<file path="src/rtl/serial_subtractor_if.sv">
// Handshake and data bundle for serial_subtractor.
// With SERIAL_SUBTRACTOR_ZERO_FLAG_EN defined the bundle also carries a
// registered zero flag for the most recent result.
interface serial_subtractor_if #(
    parameter int W = 4
);
    logic         start;
    logic [W-1:0] a;
    logic [W-1:0] b;
    logic         busy;
    logic         done;
    logic [W-1:0] diff;
    logic         borrow_out;
`ifdef SERIAL_SUBTRACTOR_ZERO_FLAG_EN
    logic         zero;

    modport master (output start, output a, output b,
                    input busy, input done, input diff, input borrow_out, input zero);
    modport slave  (input start, input a, input b,
                    output busy, output done, output diff, output borrow_out, output zero);
`else
    modport master (output start, output a, output b,
                    input busy, input done, input diff, input borrow_out);
    modport slave  (input start, input a, input b,
                    output busy, output done, output diff, output borrow_out);
`endif
endinterface

</file>
<file path="src/rtl/serial_subtractor.sv">
// Bit-serial W-bit subtractor: computes a - b LSB first, one bit per clock,
// chaining a full-subtractor cell through a registered borrow flip-flop.
// The result and final borrow update only when the last bit is processed
// and hold their value until the next result replaces them.
// Optional macro SERIAL_SUBTRACTOR_ZERO_FLAG_EN adds a registered zero flag.
module serial_subtractor #(
    parameter int W = 4
) (
    input  logic               clk,
    input  logic               rst,
    serial_subtractor_if.slave bus
);
    localparam int CW = $clog2(W + 1);

    typedef enum logic [1:0] {
        IDLE  = 2'd0,
        SHIFT = 2'd1,
        DONE  = 2'd2
    } state_t;

    state_t        state_r;
    state_t        state_next_s;
    logic [W-1:0]  a_sh_r;
    logic [W-1:0]  b_sh_r;
    logic [W-1:0]  acc_r;
    logic [W-1:0]  acc_next_s;
    logic [W-1:0]  diff_r;
    logic [CW-1:0] count_r;
    logic          borrow_r;
    logic          borrow_out_r;
    logic          d_s;
    logic          br_next_s;
    logic          last_s;
    logic          busy_s;
    logic          done_s;

    // Full-subtractor difference bit.
    function automatic logic sub_diff(input logic ai, input logic bi, input logic br);
        return ai ^ bi ^ br;
    endfunction

    // Full-subtractor borrow out of the current bit position.
    function automatic logic sub_borrow(input logic ai, input logic bi, input logic br);
        return (~ai & bi) | (~(ai ^ bi) & br);
    endfunction

    // Bit cell on the current LSBs plus the accumulator with the new bit at its MSB.
    always_comb begin
        d_s            = sub_diff(a_sh_r[0], b_sh_r[0], borrow_r);
        br_next_s      = sub_borrow(a_sh_r[0], b_sh_r[0], borrow_r);
        acc_next_s     = acc_r >> 1;
        acc_next_s[W-1] = d_s;
        last_s         = (count_r == CW'(W - 1));
    end

    // State register; reset aborts any operation in flight.
    always_ff @(posedge clk or posedge rst) begin
        if (rst) begin
            state_r <= IDLE;
        end else begin
            state_r <= state_next_s;
        end
    end

    // Next-state logic: start is only honoured from IDLE.
    always_comb begin
        state_next_s = state_r;
        case (state_r)
            IDLE: begin
                if (bus.start) begin
                    state_next_s = SHIFT;
                end else begin
                    state_next_s = IDLE;
                end
            end
            SHIFT: begin
                if (last_s) begin
                    state_next_s = DONE;
                end else begin
                    state_next_s = SHIFT;
                end
            end
            DONE:    state_next_s = IDLE;
            default: state_next_s = IDLE;
        endcase
    end

    // Status decode straight from the state register.
    always_comb begin
        busy_s = 1'b0;
        done_s = 1'b0;
        case (state_r)
            IDLE: begin
                busy_s = 1'b0;
                done_s = 1'b0;
            end
            SHIFT: begin
                busy_s = 1'b1;
                done_s = 1'b0;
            end
            DONE: begin
                busy_s = 1'b1;
                done_s = 1'b1;
            end
            default: begin
                busy_s = 1'b0;
                done_s = 1'b0;
            end
        endcase
    end

    // Operand shifting, borrow chaining and result capture on the final bit.
    always_ff @(posedge clk or posedge rst) begin
        if (rst) begin
            a_sh_r       <= {W{1'b0}};
            b_sh_r       <= {W{1'b0}};
            acc_r        <= {W{1'b0}};
            count_r      <= {CW{1'b0}};
            borrow_r     <= 1'b0;
            diff_r       <= {W{1'b0}};
            borrow_out_r <= 1'b0;
        end else begin
            case (state_r)
                IDLE: begin
                    if (bus.start) begin
                        a_sh_r   <= bus.a;
                        b_sh_r   <= bus.b;
                        acc_r    <= {W{1'b0}};
                        count_r  <= {CW{1'b0}};
                        borrow_r <= 1'b0;
                    end else begin
                        count_r  <= count_r;
                    end
                end
                SHIFT: begin
                    a_sh_r   <= a_sh_r >> 1;
                    b_sh_r   <= b_sh_r >> 1;
                    acc_r    <= acc_next_s;
                    borrow_r <= br_next_s;
                    count_r  <= count_r + CW'(1);
                    if (last_s) begin
                        diff_r       <= acc_next_s;
                        borrow_out_r <= br_next_s;
                    end else begin
                        diff_r       <= diff_r;
                    end
                end
                default: begin
                    count_r <= count_r;
                end
            endcase
        end
    end

`ifdef SERIAL_SUBTRACTOR_ZERO_FLAG_EN
    logic zero_r;

    // Zero flag follows the result register, updated only with a new result.
    always_ff @(posedge clk or posedge rst) begin
        if (rst) begin
            zero_r <= 1'b0;
        end else if ((state_r == SHIFT) && last_s) begin
            zero_r <= (acc_next_s == {W{1'b0}});
        end else begin
            zero_r <= zero_r;
        end
    end

    assign bus.zero = zero_r;
`endif

    assign bus.busy       = busy_s;
    assign bus.done       = done_s;
    assign bus.diff       = diff_r;
    assign bus.borrow_out = borrow_out_r;

endmodule

</file>
<file path="src/flat_wrapper.sv">
// flat-port wrapper written by rule: the top's interface ports become plain ports
module serial_subtractor_flat 
#(
    parameter int W = 4
)
  (clk, rst, bus_start, bus_a, bus_b, bus_busy, bus_done, bus_diff, bus_borrow_out);
  serial_subtractor_if #(.W(W)) bus_i ();
  input  logic clk;
  input  logic rst;
  input wire logic [$bits(bus_i.start)-1:0] bus_start;
  input wire logic [$bits(bus_i.a)-1:0] bus_a;
  input wire logic [$bits(bus_i.b)-1:0] bus_b;
  output wire logic [$bits(bus_i.busy)-1:0] bus_busy;
  output wire logic [$bits(bus_i.done)-1:0] bus_done;
  output wire logic [$bits(bus_i.diff)-1:0] bus_diff;
  output wire logic [$bits(bus_i.borrow_out)-1:0] bus_borrow_out;
  assign bus_i.start = bus_start;
  assign bus_i.a = bus_a;
  assign bus_i.b = bus_b;
  assign bus_busy = bus_i.busy;
  assign bus_done = bus_i.done;
  assign bus_diff = bus_i.diff;
  assign bus_borrow_out = bus_i.borrow_out;
  serial_subtractor #(.W(W)) u_core (.clk(clk), .rst(rst), .bus(bus_i));
endmodule
</file>
<file path="config.mk">
export PLATFORM = asap7
export DESIGN_NAME = serial_subtractor_flat
export DESIGN_NICKNAME = d
export VERILOG_FILES = /design/src/rtl/serial_subtractor_if.sv /design/src/rtl/serial_subtractor.sv /design/src/flat_wrapper.sv
export SDC_FILE = /design/constraint.sdc
export NUM_CORES = 1
export LEC_CHECK = 0
export CAP_MARGIN = 20
export CORE_MARGIN = 1
export CORE_UTILIZATION = 55
export CORNER = TC
export CTS_BUF_LIST = BUFx16f_ASAP7_75t_R
export CTS_CLUSTER_DIAMETER = 50
export DETAILED_ROUTE_END_ITERATION = 7
export DONT_BUFFER_PORTS = 1
export GPL_TIMING_DRIVEN = 0
export HOLD_SLACK_MARGIN = 8.0
export PLACE_DENSITY = 0.76
export SLEW_MARGIN = 20
export SYNTH_ARGS = -nofsm -noshare
export SYNTH_HDL_FRONTEND = slang
export SYNTH_SLANG_ARGS = --single-unit
</file>
<file path="constraint.sdc">
# times in ps, capacitances in fF
create_clock -name clk -period 210 [get_ports clk]
set_clock_uncertainty 20 [all_clocks]
set_input_delay 21 -clock clk [delete_from_list [all_inputs] [get_ports clk]]
set_output_delay 21 -clock clk [all_outputs]
set_load 2 [all_outputs]
</file>
After elaboration in Yosys (flattened, before gate mapping)
Index checks and enable logic that the tools add are counted.
{"block": "word_totals", "out_inout_bits": 7, "wordCells": 40, "ff_bits": 23, "input_bits": 11}
{"block": "op_classes", "bitwise_logic": 7, "muxes": 15, "eq_ne": 4, "reduce_logical": 5, "addsub": 1}
{"cell": "one-hot mux 4 bit (2 select lines)", "count": 3}
{"cell": "2-to-1 mux 4 bit", "count": 3}
{"cell": "one-hot mux 3 bit (2 select lines)", "count": 1}
{"cell": "2-to-1 mux 1 bit", "count": 4}
{"cell": "one-hot mux 2 bit (2 select lines)", "count": 1}
{"cell": "AND reduction 2 bit", "count": 2}
{"cell": "adder 3 x 1 -> 3 bit (second input constant)", "count": 1}
{"cell": "== test 3 x 2 -> 1 bit (second input constant)", "count": 1}
{"cell": "2-to-1 mux 3 bit", "count": 1}
{"cell": "AND 1 bit", "count": 2}
{"cell": "== test 2 x 1 -> 1 bit (second input constant)", "count": 1}
{"cell": "== test 2 bit (second input constant)", "count": 1}
{"cell": "zero test 2 bit", "count": 1}
{"cell": "2-to-1 mux 2 bit", "count": 1}
{"cell": "inequality test 2 bit (second input constant)", "count": 1}
{"cell": "inverter 1 bit", "count": 2}
{"cell": "one-hot mux 1 bit (2 select lines)", "count": 1}
{"cell": "nonzero test 2 bit", "count": 1}
{"cell": "OR reduction 2 bit", "count": 1}
{"cell": "bitwise XOR 1 bit", "count": 2}
{"cell": "bitwise OR 1 bit", "count": 1}

Logic depth before layout (Yosys ltp)
Gate-level depths: netlist (run 1).
{"block": "logic_depth", "ltp_word": 5, "ltp_mapped": 6, "mapped_depth_nobuf": 5}

Least setup slack after synthesis (run 1)
OpenSTA, ideal clock, no wires.
{"block": "synth_timing", "path_type": "register to register", "from": "register u_core.state_r[1]", "to": "register u_core.borrow_out_r, in the netlist u_core.bus.borrow_out", "arrival_time_ps": 198.8, "path_slack_ps": -27.7, "synth_period_minus_slack_ps": 237.7, "required_time_ps": 171.2, "path_stages_with_launch": 6, "n_path_buf": 1, "setup_ps": 18.8, "cell_sequence": "DFFASRHQNx1 -> INVx3 -> OR5x1 -> INVx2 -> BUFx12f -> OA21x2"}
{"block": "synth_between", "elab_chain_cells": 2}
{"element": "from (decl)", "line": "serial_subtractor.sv:21", "text": "state_t state_r;"}
{"element": "from (signal assigned)", "line": "serial_subtractor.sv:61", "text": "state_r <= state_next_s;"}
{"element": "== test 2 x 1 -> 1 bit", "line": "serial_subtractor.sv:123", "text": "case (state_r)"}
{"element": "AND reduction 2 bit (no line)"}
{"element": "to (signal assigned)", "line": "serial_subtractor.sv:143", "text": "borrow_out_r <= br_next_s;"}
{"element": "to (decl)", "line": "serial_subtractor.sv:30", "text": "logic borrow_out_r;"}
No other way between the ends.
A chain may end at the register's enable or synchronous reset.

Worst setup path in the final report (run 1)
Ends and elaborated chain as after synthesis.

==> metrics.cfg, run 1 <==
[logic_synthesis]
synth_area_um2=16.0
ys_seq_elements=22
yosysUniqueCellTypes=25
syn_inst=107
ys_warn_count=1
synth.area.top_cells=DFFASRHQNx1 (52%), INVx1 (5.7%), OA21x2 (4.5%)
yosysSeqAreaShare_pct=52.0
syn_area_per_cell_um2=0.150
synth_area_leader_cell=DFFASRHQNx1
netlist.area_leader.share_pct=52.0

[die]
pin_count=18
die-height_um=7.40
row_count=19
die_w_um=7.40
design.die.area_um2=54.7
coreArea_um2=27.4
start_util_pct=58.4

[final_layout]
nets=172
fin_cells=197
drive_above_1_share_pct=37.1
layout_common_cells=DFFASRHQNx1 (22), TIEHIx1 (22), INVx1 (20), BUFx2 (18), BUFx3 (8)
syn_to_final_growth_pct=33.9
finalCoreUtilization_pct=78.3
nFillCells=132
antenna_cells=0

[timing]
max_freq_mhz=4230
rsz0062_at_grt=true
worstMarginPinSlew_ps=183
setup_viol=19
final_hold_viol_count=0
layout_worst_path_cycle_share_pct=113
fin_crit_ps=237
post-route-worst-setup-slack_ps=-26.5
report.final.slew_viol_count=0
hold_ws_ps=6.76
final.setup.tns_ps=-330
max-slew-margin-rel_pct=42.8

[clocking]
clkSinkCount=22
cts_root_buffer=BUFx16f
clockBufferDepth=2
cts_made_buffers=3
insertion_delay_ps=37
htree_levels=1
cts_tree=built
cts.reportedPaths.clkPinSlew_ps=12

[worst_setup_path]
crit_path_end_kind=register
startpoint_type=register
critical_path_class=register to register
worstPathArrival_ps=236
slowest_delay_ps=57
crit_fanout=10
cpMaxStageDelayCell=DFFASRHQNx1
cp_cell_sequence=BUFx6f -> INVx3 -> OR5x1 -> INVx2 -> BUFx12f -> OA21x2
critPathRequiredTime_ps=210

[pwr]
leakage_nw=15.4
p_per_area_nw_per_um2=35800
irDropWorstVdd_uv=23500

[run_status]
status=finished, violations left
failed_checks=negative setup slack

[min_path]
hp-class=input port to asynchronous set/reset pin

[routing]
routed_wl_um=280
drc=0
vias_per_cell=5.86
drt_iter0_markers=31
drt-pass1-iter-count=3
dr_wl_m4_um=20
ant_nets=0
vias=1154
wl_per_cell_um=1.42
m2_length_um=101
wl_m3_um=148

[global_routing]
grt_max_degree=23
grt_pass1_vias=1099
grt-ovfl-total=0
grt_use_total_pct=7.11
grt_pass1_wl_um=479

[placed_design]
port_buffers=0
dp_hpwl_um=179
dp.cells=166
place_congestion=0.524
pre_cts_ws_ps=-37.9

[job]
maxCapViolations=0

[report_power, final]
group          leakage [nW]  switching (mW)  internal (mW)  total, mW
clock                  1.61          0.0480          0.101      0.149
combinational          10.0           0.174          0.197      0.371
sequential             3.80          0.0439          0.205      0.249
[worst max-delay path, delay by kind of cell, from the launching register on]
| kind | cells | cell delay (ps) |
|---|---|---|
| compound gates | 1 | 20 |
| buf+inv | 4 | 69 |
| flops | 1 | 57 |
| simple gates | 1 | 50 |
[worst paths after layout]
path | startpoint | endpoint | slack (ps) | cells after the start
max in group asynchronous | rst | u_core.a_sh_r[1]$_DFFE_PP0P_ | 129 | 2
max | u_core.state_r[1]$_DFF_PP0_ | u_core.bus.borrow_out$_DFFE_PP0P_ | -27 | 6
min | rst | u_core.b_sh_r[2]$_DFFE_PP0P_ | 7 | 2
min in group clk | bus_start | u_core.borrow_r$_DFFE_PP0P_ | 17 | 3
max reg2reg | u_core.state_r[1]$_DFF_PP0_ | u_core.bus.borrow_out$_DFFE_PP0P_ | -27 | 6
min reg2reg | u_core.b_sh_r[2]$_DFFE_PP0P_ | u_core.b_sh_r[2]$_DFFE_PP0P_ | 38 | 1
[repair_timing]
| item | 4_1_cts | 5_1_grt |
|---|---|---|
| resized for setup | 2 | 1 |
| endpoints found under the setup margin | 19 | 19 |
| hold buffers | 18 | 0 |
| endpoints found under the hold margin | 33 | 0 |
| pin swaps | 0 | 1 |
| setup buffers | 4 | 6 |
[final cells by class]
| type | instances | area [um2] | area share (%) |
|---|---|---|---|
| tie | 22 | 0.962 | 4.48 |
| buffer | 4 | 0.642 | 2.99 |
| inverter | 24 | 1.12 | 5.23 |
| clock buffer | 3 | 0.962 | 4.48 |
| sequential | 22 | 8.34 | 38.9 |
| tap | 38 | 1.11 | 5.16 |
| clock inverter | 1 | 0.0729 | 0.340 |
| multi-input combinational | 55 | 5.89 | 27.4 |
| timing repair buffer | 28 | 2.36 | 11.0 |
[metal layers]
layer	part of all wire [%]	track usage [%]
M6	0	0
M3	53	15.3
M5	3.6	2.28
M4	7.1	2.23
M7	0	0
M2	36	15.0
[kinds of logic after synthesis]
kind of cell / synth area share, %
AND/OR/NAND/NOR: 11.6
AO/OA/AOI/OAI: 23.5
flip-flops: 52.0
buffers and inverters: 11.3
adder cells (fa/ha/maj): 1.27
other: 0.273
[through the flow]
stage                     area [um2]  power, mW
after detailed placement        18.1      0.569
after floorplan                 17.0      0.539
after global placement          18.1      0.564
after global routing            21.5      0.795
final                           21.5      0.769
after CTS                       20.8      0.735
[sequential cells by signal, summed over array words and instances (netlist names)]
signal	count
u_core.a_sh_r	4
u_core.b_sh_r	4
u_core.bus.diff	4
u_core.acc_r	3
u_core.count_r	3
u_core.state_r	2
u_core.borrow_r	1
u_core.bus.borrow_out	1
[synth_stat cells (all sizes together)]
cell and n:
AND2 3, AND3 2, AO21 5, AO22 4, AO32 1, AOI21 6
BUF 5, DFFASRHQN 22, FA 1, INV 24, NAND2 5, NOR2 2
OA21 7, OA211 6, OAI21 1, OAI22 3, OR2 2, OR3 6
OR5 1, TIEHI 1
(Power assumes the default switching activity.)
==> run 2: changes to the inputs <==
CORE_MARGIN = 1.5   (was 1)
CTS_CLUSTER_SIZE = 14   (was default)
RECOVER_POWER = 100   (was default)
==> metrics.cfg, run 2 (same netlist as run 1, synthesis figures left out) <==
[timing]
setup_viol=17  ; was 19
worstMarginPinSlew_ps=183  ; about the same
report.final.slew_viol_count=0  ; unchanged
final.setup.tns_ps=-268  ; was -330 ps
post-route-worst-setup-slack_ps=-22.7  ; was -26.5 ps
fin_crit_ps=233  ; was 237 ps
rsz0062_at_grt=true  ; unchanged
final_hold_viol_count=0  ; unchanged
hold_ws_ps=8.08  ; was 6.76 ps
max-slew-margin-rel_pct=42.8  ; about the same
max_freq_mhz=4300  ; was 4230 MHz
layout_worst_path_cycle_share_pct=111  ; was 113%

[worst_setup_path]
cp_cell_sequence=BUFx3 -> INVx3 -> OR5x1 -> INVx2 -> BUFx12f -> OA21x2  ; was BUFx6f -> INVx3 -> OR5x1 -> INVx2 -> BUFx12f -> OA21x2
critPathRequiredTime_ps=209  ; was 210 ps
r2r_slack_ps=-23  ; was -27 ps
r2r_cells=6  ; unchanged
slowest_delay_ps=53  ; was 57 ps
startpoint_type=register  ; unchanged
critical_path_class=register to register  ; unchanged
crit_fanout=5  ; was 10
setup.worst_path.start=u_core.state_r[1]$_DFF_PP0_  ; unchanged
critPathCapture=u_core.bus.diff[1]$_DFFE_PP0P_  ; was u_core.bus.borrow_out$_DFFE_PP0P_
worstPathArrival_ps=232  ; was 236 ps
cpMaxStageDelayCell=DFFASRHQNx1  ; unchanged
reg2reg_from=u_core.state_r[1]$_DFF_PP0_  ; unchanged
regToRegEndpoint=u_core.bus.diff[1]$_DFFE_PP0P_  ; was u_core.bus.borrow_out$_DFFE_PP0P_
crit_path_end_kind=register  ; unchanged

[clocking]
insertion_delay_ps=36  ; was 37 ps
cts_root_buffer=BUFx16f  ; unchanged
htree_levels=1  ; unchanged
cts.reportedPaths.clkPinSlew_ps=10  ; was 12 ps
cts_made_buffers=3  ; unchanged
clockBufferDepth=2  ; unchanged
clkSinkCount=22  ; unchanged
cts_tree=built  ; unchanged

[final_layout]
stdcell_area_um2=21.8  ; was 21.5 um2
layout_common_cells=DFFASRHQNx1 (22), TIEHIx1 (22), INVx1 (20), BUFx2 (19), BUFx3 (11)  ; was DFFASRHQNx1 (22), TIEHIx1 (22), INVx1 (20), BUFx2 (18), BUFx3 (8)
syn_to_final_growth_pct=36.3  ; was 33.9%
nets=176  ; was 172
drive_above_1_share_pct=38.9  ; was 37.1%
antenna_cells=0  ; unchanged
fin_cells=200  ; was 197

[job]
maxCapViolations=0  ; unchanged

[die]
start_util_pct=58.4  ; unchanged
design.die.area_um2=70.5  ; was 54.7 um2
pin_count=18  ; unchanged
coreArea_um2=27.4  ; unchanged
die_w_um=8.40  ; was 7.40 um
row_count=19  ; unchanged
die-height_um=8.40  ; was 7.40 um

[placed_design]
placedInstanceArea_um2=18.1  ; unchanged
place_congestion=0.533  ; was 0.524
dp_hpwl_um=188  ; was 179 um
dp.cells=166  ; unchanged
port_buffers=0  ; unchanged

[routing]
drt_iter0_markers=27  ; was 31
drt-pass1-iter-count=4  ; was 3
vias_per_cell=5.72  ; was 5.86
wl_per_cell_um=1.48  ; was 1.42 um
routed_wl_um=295  ; was 280 um
ant_nets=0  ; unchanged
drc=0  ; unchanged
vias=1143  ; was 1,154

[pwr]
internal-power_uw=512  ; was 503 uW
p_clk_share_pct=18.3  ; was 19.4%
p_seq_share_pct=31.9  ; was 32.4%
irDropWorstVdd_uv=18800  ; was 23,500 uV
leakage_nw=16.1  ; was 15.4 nW
switching_share_pct=34.3  ; was 34.6%
p_per_area_nw_per_um2=35700  ; was 35,800 nW/um2
combPwrFrac_pct=49.8  ; was 48.3%
power_switching_uw=267  ; was 266 uW

[global_routing]
grt_max_degree=23  ; unchanged
grt_pass1_vias=1135  ; was 1,099
grt-ovfl-total=0  ; unchanged
grt_pass1_wl_um=498  ; was 479 um
grt_use_total_pct=5.51  ; was 7.11%

[run_status]
status=finished, violations left  ; unchanged
failed_checks=negative setup slack  ; unchanged

[min_path]
hp-class=input port to asynchronous set/reset pin  ; unchanged

==> run 2: layer usage <==
| metal | track usage, % | share of wire, % | up-vias | wire, um |
|---|---|---|---|---|
| M1 | - | - | 436 | - |
| M2 | 11.7 | 38 | 645 | 111 |
| M3 | 11.5 | 52 | 49 | 154 |
| M4 | 2.07 | 6.8 | 13 | 20 |
| M5 | 1.62 | 3.1 | 0 | 9 |
| M6 | 0 | 0 | 0 | 0 |
| M7 | 0 | 0 | - | 0 |
==> run 2: metrics by stage <==
stage / util (%) / total power, mW / worst slack, ps
2_1_floorplan: - / 0.539 / -26.0
5_1_grt: 79.6 / 0.805 / -27.7
6_report: 79.6 / 0.780 / -22.7
3_5_place_dp: 66.0 / 0.569 / -37.9
4_1_cts: 79.1 / 0.771 / -23.1
3_3_place_gp: 66.0 / 0.565 / -36.6
==> run 2: what timing repair did <==
item / in CTS / in global routing
pin swaps: 6 / 6
gates resized for setup: 7 / 2
setup buffers: 11 / 1
gates cloned: 2 / 0
hold buffers: 18 / 0
hold endpoints to repair: 31 / 0
endpoints found under the setup margin: 19 / 22
==> run 2: layout make-up <==
type | count | area (um2)
Clock buffer | 3 | 0.962
Sequential cell | 22 | 8.34
Timing Repair Buffer | 32 | 2.64
Inverter | 24 | 1.12
Fill cell | 116 | 5.58
Multi-Input combinational cell | 55 | 6.01
Tie cell | 22 | 0.962
Tap cell | 38 | 1.11
Buffer | 4 | 0.700
==> run 2: how the worst min path moves through the flow <==
stage               startpoint                           end  slack [ps]  depth (start not counted)
floorplan                  rst  u_core.a_sh_r[0]$_DFFE_PP0P_          23                          1
global placement      bus_b[0]  u_core.b_sh_r[0]$_DFFE_PP0P_          27                          3
detailed placement    bus_a[0]  u_core.a_sh_r[0]$_DFFE_PP0P_          27                          3
CTS                        rst  u_core.b_sh_r[1]$_DFFE_PP0P_          11                          2
global route               rst  u_core.b_sh_r[1]$_DFFE_PP0P_          11                          2
finish                     rst  u_core.b_sh_r[1]$_DFFE_PP0P_           8                          2
==> run 2: critical path, delay by kind of cell, from the launching register on <==
kind                   cells  cell delay (ps)
buffers and inverters      4               71
AND/OR/NAND/NOR            1               51
AO/OA/AOI/OAI              1               20
flip-flops                 1               53
==> run 2: power groups by stage <==
stage	Sequential (mW)	Clock, mW	Combinational [mW]
after floorplan	0.247	0	0.291
after global placement	0.253	0	0.312
after detailed placement	0.254	0	0.315
after CTS	0.248	0.143	0.380
after global routing	0.252	0.147	0.406
final	0.249	0.142	0.388
==> run 3: changes to the inputs <==
--- a/config.mk
+++ b/config.mk
@@ -6,5 +6,5 @@
 export NUM_CORES = 1
 export LEC_CHECK = 0
-export CAP_MARGIN = 20
+export CAP_MARGIN = 5
 export CORE_MARGIN = 1.5
 export CORE_UTILIZATION = 55
==> constraint.sdc (replaced) <==
# times in ps, capacitances in fF
create_clock -name clk -period 210 [get_ports clk]
set_clock_uncertainty 20 [all_clocks]
set_input_delay 10.5 -clock clk [delete_from_list [all_inputs] [get_ports clk]]
set_output_delay 10.5 -clock clk [all_outputs]
set_load 2 [all_outputs]
==> metrics.cfg, run 3 (same netlist as run 1, synthesis figures left out) <==
[run_status]
status=finished, violations left  ; unchanged
failed_checks=negative setup slack  ; unchanged

[timing]
worstMarginPinSlew_ps=95.8  ; was 183 ps
report.final.slew_viol_count=0  ; unchanged
final.setup.tns_ps=-406  ; was -268 ps
layout_worst_path_cycle_share_pct=115  ; was 111%
post-route-worst-setup-slack_ps=-31.7  ; was -22.7 ps
max-slew-margin-rel_pct=70.1  ; was 42.8%
setup_viol=21  ; was 17
rsz0062_at_grt=true  ; unchanged
fin_crit_ps=242  ; was 233 ps
final_hold_viol_count=0  ; unchanged
max_freq_mhz=4140  ; was 4300 MHz
hold_ws_ps=7.72  ; was 8.08 ps

[worst_setup_path]
cpMaxStageDelayCell=DFFASRHQNx1  ; unchanged
r2r_slack_ps=-32  ; was -23 ps
worstPathArrival_ps=241  ; was 232 ps
path_buf_inv=3  ; was 4
slowest_delay_ps=75  ; was 53 ps
crit_fanout=5  ; unchanged
cp_cell_sequence=INVx3 -> OR5x1 -> INVx2 -> BUFx12f -> OA21x2  ; was BUFx3 -> INVx3 -> OR5x1 -> INVx2 -> BUFx12f -> OA21x2
r2r_cells=5  ; was 6
critical_path_class=register to register  ; unchanged
reg2reg_from=u_core.state_r[1]$_DFF_PP0_  ; unchanged
startpoint_type=register  ; unchanged
crit_family=flip-flops  ; was buffers and inverters
regToRegEndpoint=u_core.bus.diff[1]$_DFFE_PP0P_  ; unchanged
critPathRequiredTime_ps=209  ; about the same
crit_path_end_kind=register  ; unchanged

[global_routing]
grt_use_total_pct=5.46  ; was 5.51%
grt_pass1_vias=1128  ; was 1,135
grt_max_degree=23  ; unchanged
grt_pass1_wl_um=491  ; was 498 um
grtUsagem2_pct=11.4  ; was 11.7%
grt-ovfl-total=0  ; unchanged
grt_util_m3_pct=11.5  ; unchanged
top_usage_layer=M3  ; was M2
m4_usage_pct=2.25  ; was 2.07%

[routing]
ant_nets=0  ; unchanged
vias=1157  ; was 1,143
routed_wl_um=292  ; was 295 um
wl_per_cell_um=1.45  ; was 1.48 um
drc=0  ; unchanged
vias_per_cell=5.76  ; was 5.72
drt-pass1-iter-count=4  ; unchanged
drt_iter0_markers=45  ; was 27

[pwr]
combPwrFrac_pct=48.8  ; was 49.8%
p_clk_share_pct=18.6  ; was 18.3%
p_per_area_nw_per_um2=35200  ; was 35,700 nW/um2
leakage_nw=16.1  ; about the same
irDropWorstVdd_uv=18800  ; about the same
power_switching_uw=262  ; was 267 uW
p_seq_share_pct=32.6  ; was 31.9%
internal-power_uw=506  ; was 512 uW
switching_share_pct=34.1  ; was 34.3%

[final_layout]
finalCoreUtilization_pct=79.6  ; about the same
layout_common_cells=DFFASRHQNx1 (22), TIEHIx1 (22), INVx1 (21), BUFx2 (21), BUFx3 (10)  ; was DFFASRHQNx1 (22), TIEHIx1 (22), INVx1 (20), BUFx2 (19), BUFx3 (11)
syn_to_final_growth_pct=36.2  ; was 36.3%
fin_cells=201  ; was 200
antenna_cells=0  ; unchanged
nFillCells=119  ; was 116
drive_above_1_share_pct=38.0  ; was 38.9%
nets=177  ; was 176

[clocking]
clockBufferDepth=2  ; unchanged
cts_tree=built  ; unchanged
clkSinkCount=22  ; unchanged
cts_root_buffer=BUFx16f  ; unchanged
htree_levels=1  ; unchanged
cts.reportedPaths.clkPinSlew_ps=10  ; about the same
cts_made_buffers=3  ; unchanged
insertion_delay_ps=36  ; about the same

[die]
die_w_um=8.40  ; unchanged
row_count=19  ; unchanged
start_util_pct=58.4  ; unchanged
coreArea_um2=27.4  ; unchanged
design.die.area_um2=70.5  ; unchanged
pin_count=18  ; unchanged
die-height_um=8.40  ; unchanged

[placed_design]
pre_cts_ws_ps=-37.9  ; unchanged
port_buffers=0  ; unchanged
dp_hpwl_um=188  ; unchanged
place_congestion=0.533  ; unchanged
dp.cells=166  ; unchanged

[job]
maxCapViolations=0  ; unchanged

[min_path]
hp-class=input port to asynchronous set/reset pin  ; unchanged

run 3: through the flow:
stage	power, mW	cell area [um2]
floorplan	0.539	17.0
global placement	0.565	18.1
detailed placement	0.569	18.1
CTS	0.750	21.4
global route	0.793	21.8
finish	0.768	21.8
run 3: area by class of cell:
cell class / instances / area [um2] / area share, %
Tie cell: 22 / 0.962 / 4.41
Sequential cell: 22 / 8.34 / 38.2
Multi-Input combinational cell: 55 / 5.95 / 27.3
Buffer: 4 / 0.642 / 2.94
Tap cell: 38 / 1.11 / 5.08
Timing Repair Buffer: 33 / 2.76 / 12.6
Clock buffer: 3 / 0.962 / 4.41
Inverter: 24 / 1.11 / 5.08
run 3: timing repair:
item,CTS,global route
setup endpoints to repair,19,22
gates resized for setup,5,1
gates cloned,1,0
pin swaps,1,1
hold buffers,21,0
setup buffers,8,3
endpoints found under the hold margin,33,0
run 3: how the worst max path moves through the flow:
stage / from / to / slack [ps] / cells past startpoint
4_1_cts: u_core.state_r[1]$_DFF_PP0_ / u_core.bus.diff[1]$_DFFE_PP0P_ / -29 / 5
2_1_floorplan: u_core.state_r[1]$_DFF_PP0_ / u_core.bus.borrow_out$_DFFE_PP0P_ / -26 / 5
6_report: u_core.state_r[1]$_DFF_PP0_ / u_core.bus.diff[1]$_DFFE_PP0P_ / -32 / 5
5_1_grt: u_core.state_r[1]$_DFF_PP0_ / u_core.bus.diff[1]$_DFFE_PP0P_ / -35 / 5
3_5_place_dp: u_core.state_r[1]$_DFF_PP0_ / u_core.bus.diff[0]$_DFFE_PP0P_ / -38 / 5
3_3_place_gp: u_core.state_r[1]$_DFF_PP0_ / u_core.bus.diff[0]$_DFFE_PP0P_ / -37 / 5
run 3: routing by layer:
layer | routed length, um | vias to the layer above | part of all wire, %
M7 | 0 | - | 0
M6 | 0 | 0 | 0
M5 | 7 | 0 | 2.4
M4 | 26 | 13 | 8.9
M3 | 154 | 65 | 53
M2 | 104 | 641 | 36
M1 | - | 438 | -
run 3: power by group through the flow:
stage	clock [mW]	sequential [mW]	combinational, mW
floorplan	0	0.247	0.291
global placement	0	0.253	0.312
detailed placement	0	0.254	0.315
CTS	0.143	0.250	0.356
global route	0.147	0.254	0.393
finish	0.143	0.250	0.375
run 3: worst min-delay path: cells and delay by family:
family	cells	cell delay, ps
buffers and inverters	4	86
